**config.mk**
```make
export PLATFORM = asap7
export DESIGN_NAME = sprite_layer_mapper
export DESIGN_NICKNAME = d
export VERILOG_FILES = /design/src/rtl/sprite_layer_mapper.sv
export SDC_FILE = /design/constraint.sdc
export NUM_CORES = 1
export LEC_CHECK = 0
export BUFFER_PORTS_ARGS = -buffer_cell BUFx2_ASAP7_75t_R
export CAP_MARGIN = 20
export CORE_MARGIN = 1
export CORE_UTILIZATION = 40
export CORNER = WC
export DETAILED_ROUTE_END_ITERATION = 6
export GPL_ROUTABILITY_DRIVEN = 0
export HOLD_SLACK_MARGIN = 12.0
export PLACE_DENSITY = 0.62
export SYNTH_ARGS = -nofsm -noshare
export SYNTH_HDL_FRONTEND = slang
export SYNTH_SLANG_ARGS = --single-unit
```
**constraint.sdc**
```tcl
# times in ps, capacitances in fF
create_clock -name clk -period 1884 [get_ports clk]
set_input_delay 376.8 -clock clk [delete_from_list [all_inputs] [get_ports clk]]
set_output_delay 376.8 -clock clk [all_outputs]
set_load 1 [all_outputs]
```
**src/rtl/sprite_layer_mapper.sv**
```systemverilog
// sprite_layer_mapper: 2-stage pipelined sprite ROM address generator with per-channel double-buffered config
// Ports: clk, rst (sync, active-high); frame_start copies pending config to active;
// cfg_we/cfg_sel/cfg_* write one channel's pending config; in_valid/hdata/vdata pixel in;
// out_valid/out_hit/out_id/out_addr registered result, 2 cycles after the pixel.
module sprite_layer_mapper #(
    parameter int HWIDTH = 10,
    parameter int VWIDTH = 10,
    parameter int AWIDTH = 10,
    parameter int NSPR = 4,
    parameter int HSIZE = 32,
    parameter int VSIZE = 32,
    parameter int SWIDTH = 2,
    localparam int IW = NSPR > 1 ? $clog2(NSPR) : 1
) (
    input  logic              clk,
    input  logic              rst,
    input  logic              frame_start,
    input  logic              cfg_we,
    input  logic [IW-1:0]     cfg_sel,
    input  logic              cfg_en,
    input  logic [HWIDTH-1:0] cfg_hoff,
    input  logic [VWIDTH-1:0] cfg_voff,
    input  logic              cfg_hflip,
    input  logic              cfg_vflip,
    input  logic [SWIDTH-1:0] cfg_shift,
    input  logic              in_valid,
    input  logic [HWIDTH-1:0] hdata,
    input  logic [VWIDTH-1:0] vdata,
    output logic              out_valid,
    output logic              out_hit,
    output logic [IW-1:0]     out_id,
    output logic [AWIDTH-1:0] out_addr
);
    localparam int HB = $clog2(HSIZE);
    localparam int VB = $clog2(VSIZE);
    logic [NSPR-1:0]   pend_en, pend_hflip, pend_vflip, act_en, act_hflip, act_vflip;
    logic [HWIDTH-1:0] pend_hoff [NSPR];
    logic [HWIDTH-1:0] act_hoff [NSPR];
    logic [VWIDTH-1:0] pend_voff [NSPR];
    logic [VWIDTH-1:0] act_voff [NSPR];
    logic [SWIDTH-1:0] pend_shift [NSPR];
    logic [SWIDTH-1:0] act_shift [NSPR];
    logic [HWIDTH-1:0] lx [NSPR];
    logic [VWIDTH-1:0] ly [NSPR];
    logic [HB-1:0]     tx [NSPR];
    logic [VB-1:0]     ty [NSPR];
    logic [NSPR-1:0]   hit_d, hit1;
    logic [AWIDTH-1:0] addr_d [NSPR];
    logic [AWIDTH-1:0] addr1 [NSPR];
    logic              v1, win_hit;
    logic [IW-1:0]     win_id;
    logic [AWIDTH-1:0] win_addr;

    // Active bank takes the pre-write pending value when a write coincides with frame_start.
    always_ff @(posedge clk) begin
        if (rst) begin
            pend_en <= '0;
            pend_hflip <= '0;
            pend_vflip <= '0;
            pend_hoff <= '{default: '0};
            pend_voff <= '{default: '0};
            pend_shift <= '{default: '0};
            act_en <= '0;
            act_hflip <= '0;
            act_vflip <= '0;
            act_hoff <= '{default: '0};
            act_voff <= '{default: '0};
            act_shift <= '{default: '0};
        end else begin
            if (frame_start) begin
                act_en <= pend_en;
                act_hflip <= pend_hflip;
                act_vflip <= pend_vflip;
                act_hoff <= pend_hoff;
                act_voff <= pend_voff;
                act_shift <= pend_shift;
            end
            if (cfg_we && 32'(cfg_sel) < NSPR) begin
                pend_en[cfg_sel] <= cfg_en;
                pend_hflip[cfg_sel] <= cfg_hflip;
                pend_vflip[cfg_sel] <= cfg_vflip;
                pend_hoff[cfg_sel] <= cfg_hoff;
                pend_voff[cfg_sel] <= cfg_voff;
                pend_shift[cfg_sel] <= cfg_shift;
            end
        end
    end

    // Negative offsets wrap to large unsigned values, so one unsigned compare covers both edges.
    // With tx < HSIZE, HSIZE-1-tx is a bitwise inversion.
    always_comb begin
        for (int c = 0; c < NSPR; c++) begin
            lx[c] = hdata - act_hoff[c];
            ly[c] = vdata - act_voff[c];
            tx[c] = HB'(lx[c] >> act_shift[c]) ^ {HB{act_hflip[c]}};
            ty[c] = VB'(ly[c] >> act_shift[c]) ^ {VB{act_vflip[c]}};
            hit_d[c] = act_en[c] && ({1'b0, lx[c]} < ((HWIDTH+1)'(HSIZE) << act_shift[c]))
                                 && ({1'b0, ly[c]} < ((VWIDTH+1)'(VSIZE) << act_shift[c]));
            addr_d[c] = AWIDTH'({ty[c], tx[c]});
        end
    end

    always_comb begin
        win_hit = 1'b0;
        win_id = '0;
        win_addr = '0;
        for (int c = NSPR - 1; c >= 0; c--) begin
            if (hit1[c]) begin
                win_hit = 1'b1;
                win_id = IW'(c);
                win_addr = addr1[c];
            end
        end
    end

    always_ff @(posedge clk) begin
        if (rst) begin
            v1 <= 1'b0;
            hit1 <= '0;
            addr1 <= '{default: '0};
            out_valid <= 1'b0;
            out_hit <= 1'b0;
            out_id <= '0;
            out_addr <= '0;
        end else begin
            v1 <= in_valid;
            hit1 <= hit_d;
            addr1 <= addr_d;
            out_valid <= v1;
            out_hit <= win_hit;
            out_id <= win_id;
            out_addr <= win_addr;
        end
    end
endmodule
```
==> summary.md <==
| Metric | Value |
|---|---|
| Total number of H-tree levels | `1` |
| Worst rel slew slack | `-0.0929` |
| Worst Skew | `approximately 11 ps` |
| Count of inserted antenna diode cells | `0` |
| VDD IR-drop max | `between 0.6 and 0.7 mV` |
| Root buf cell | `BUFx8_ASAP7_75t_R` |
| Minimum clock period after layout | `818 ps` |
| Setup TNS Final | `0 ps` |
| Worst Hold Launch | `v1$_SDFF_PP0_` |
| Data required time at the worst endpoint | `1989 ps` |
| Largest net degree at the start of global routing | `119` |
| DP Worst Slack | `between 900 and 1000 ps` |
| Worst-path clk slew | `around 22 ps` |
| Failing checks | `slew limit` |
| Setup crit end kind | `flop` |
| Net count after synthesis | `1997` |
| Reg2Reg Setup Slack | `roughly 1300 ps` |
| WL M4 | `slightly above 300 µm` |
| Count of warnings emitted by yosys | `1` |
| Cell Rows | `90` |
| Number of I/O pins | `66` |
| Power density over the cells | `~1400 nW/µm²` |
| Share of the clock period used by the worst path | `0.434` |
| Most common cell in the netlist | `BUFx2_ASAP7_75t_R` |
| Cell count after placement | `1852` |
| Total via count after detailed routing | `around 15000` |
| FFs w/ async S/R, synth | `0` |
| Distinct cells, synth | `between 40 and 50` |
| Count of clock tree sinks | `259` |
| Fmax achieved | `roughly 1200 MHz` |
| Seq. cell area | `between 70 and 80 µm²` |
| Slew at the pin closest to its max-slew limit | `around 350 ps` |
| DRC | `0` |
| HP Class | `flop to flop` |
| First-pass GRT wire length | `7.27 mm` |
| Count of port buffers added during placement | `65` |
| Area of the die | `approximately 710 µm²` |
| Deepest clock path buffer count | `3` |
| Crit path setup slack, layout | `between 1000 and 1500 ps` |
| Clock buffer count from CTS | `17` |
| Total of flip-flops plus latches after synthesis | `259` |
| Half-perimeter wire length after detailed placement | `3.44 mm` |
| Source of the worst register-to-register timing path | `act_voff[20]$_SDFFE_PP0P_` |
| Most numerous cell types in the synthesized netlist | `334 x BUFx2_ASAP7_75t_R, 271 x OA211x2_ASAP7_75t_R, 259 x DFFHQNx1_ASAP7_75t_R` |
| Global route total overflow | `0` |
| Total wirelength of the detailed-routed design | `between 4 and 5 mm` |
| Filler instances | `2819` |
| Area leader, netlist | `DFFHQNx1_ASAP7_75t_R` |
| Drt first pass iters | `4` |
| Fraction of final layout cells sized beyond drive strength 1 | `0.429` |
| Startpoint Class | `input port` |
| Average cell area after synthesis | `0.125 µm²` |
| Core region area | `roughly 600 µm²` |
| Average vias per placed instance | `7.98` |
| Insertion delay to the later sink of the worst-skew pair | `between 100 and 150 ps` |
| End of the worst register-to-register path | `hit1[1]$_SDFF_PP0_` |
| Non-filler cells, final | `between 1500 and 2000` |
| Number of setup buffers added after CTS | `0` |
| Count of cells along the worst register-to-register path | `10` |
| Width of the die | `~27 µm` |
| WHS Path Cells | `1` |
| Count of max-cap constraint violations | `0` |
| Final-report hold violation count | `0` |
| Total count of max-transition violations in the final report | `50` |
| Iter 0 DRT Violations | `422` |
| ANT nets after route | `0` |
| Number of global-route vias before repair | `~13000` |
| Hold Path Sink | `out_valid$_SDFF_PP0_` |
| Crit-path cells | `BUFx2 > INVx4 > BUFx5 > OA211x2` |
| Leading post-synthesis cells by cell area | `DFFHQNx1_ASAP7_75t_R 31%, OA211x2_ASAP7_75t_R 13%, BUFx2_ASAP7_75t_R 10%, NAND2x1_ASAP7_75t_R 8.4%, XNOR2x2_ASAP7_75t_R 6.1%` |
| Post-CTS sizing | `0` |
| Critical path peak fanout | `about 120` |
| Initial Utilization | `0.407` |
| Setup violations, final | `0` |
| Critical Path Max Stage Delay | `between 100 and 150 ps` |
| M3 routed WL | `2.17 mm` |
| Post-route M2 wirelength | `roughly 2.2 mm` |
| Mapped cell area | `around 240 µm²` |
| All-Layer GR Usage | `0.0795` |
| Crit path kind | `input port to flop` |
| Unrepaired setup endpoints after global routing | `no` |
| Outcome | `finished, violations left` |
| Slowest cell on the critical path | `OA211x2_ASAP7_75t_R` |
| Synth top area share | `0.311` |
| Clock tree from TritonCTS | `built` |
| Cells after synthesis | `1937` |
| Post-synthesis to final-layout area growth | `-3.08%` |
| Nets@finish | `between 1500 and 2000` |
| Static leakage | `2640 nW` |
| Die extent in y | `between 20 and 30 µm` |
| Routed length per instance | `around 2.5 µm` |
| Top FF cell, synth | `DFFHQNx1_ASAP7_75t_R` |
| Sequential share of the synthesized area | `0.311` |
| Multi-input gate area | `between 100 and 150 µm²` |
| Signal arrival time at the worst endpoint | `just over 900 ps` |
| Number of hold buffers added after CTS | `0` |
==> report_power, final <==
group          internal, W  switching [W]   total, W
clock network    0.0000527      0.0000460  0.0000989
logic            0.0000452      0.0000362  0.0000832
registers         0.000140     0.00000803   0.000149
==> final cells by class <==
cell class	instances	area share
timing repair buffer	79	0.0256
multi-input combinational	1179	0.574
clock inverter	3	0.00217
sequential	259	0.321
tap	180	0.0223
inverter	155	0.0290
clock buffer	25	0.0258
==> metal layers <==
metal,vias to the layer above,global-route usage,part of all wire
M1,5923,-,-
M2,8387,0.210,0.46
M3,634,0.150,0.45
M4,66,0.0125,0.064
M5,0,0.0142,0.022
M6,0,0,0
M7,-,0,0
==> cells in the final DEF (no fill, tap or decap), drive strengths merged, types with 4 or more instances in the layout <==
cell type	count
AND5	10
XNOR2	96
NOR2	17
INV	157
AO31	4
NAND3	11
OAI21	21
OA22	16
AND2	58
OA21	22
AO21	70
OA211	271
OR3	55
XOR2	43
NOR3	9
AND3	38
MAJ	46
AND4	8
FA	8
AO222	9
OR4	7
BUF	104
OA31	9
AO22	19
AOI21	24
OR2	41
DFFHQN	259
NAND2	232
AO221	10
AO211	7
AOI211	11
==> worst max path at each step <==
stage / depth (start not counted) / endpoint / start / slack (ps)
global placement: 11 / hit1[2]$_SDFF_PP0_ / vdata[0] / 963
detailed placement: 11 / hit1[2]$_SDFF_PP0_ / vdata[0] / 959
global route: 11 / hit1[2]$_SDFF_PP0_ / vdata[0] / 1072
finish: 4 / pend_voff[22]$_SDFFE_PP0P_ / rst / 1066
CTS: 11 / hit1[2]$_SDFF_PP0_ / vdata[0] / 1086
floorplan: 11 / hit1[2]$_SDFF_PP0_ / vdata[0] / 992
==> stage by stage <==
stage | util | hold WS, ps | power (W) | area [µm²]
floorplan | - | 71.7 | 0.000231 | 243
global placement | 0.383 | 71.9 | 0.000235 | 229
detailed placement | 0.383 | 73.2 | 0.000235 | 229
CTS | 0.394 | 73.2 | 0.000332 | 235
global route | 0.394 | 76.7 | 0.000340 | 235
finish | 0.394 | 72.5 | 0.000331 | 235
==> cells by family (layout without fill, tap and decap cells) <==
logic type / after synthesis / count (layout) / share of synthesized area
xor+xnor: 139 / 139 / 0.0919
flops: 259 / 259 / 0.311
simple gates: 487 / 487 / 0.184
compound gates: 499 / 499 / 0.249
buf+inv: 499 / 262 / 0.132
fa+ha+maj: 54 / 54 / 0.0316
==> flip-flops by register name, indices dropped and copies added (netlist names), 8 cells and up <==
name,flops
act_hoff,40
act_shift,8
act_voff,40
addr1,40
out_addr,10
pend_hoff,40
pend_shift,8
pend_voff,40
==> worst max-delay path, delay by kind of cell <==
family,cells,cell delay [ps]
AO/OA/AOI/OAI,1,140
buffers and inverters,3,308
Power figures use the tool's default switching activity.
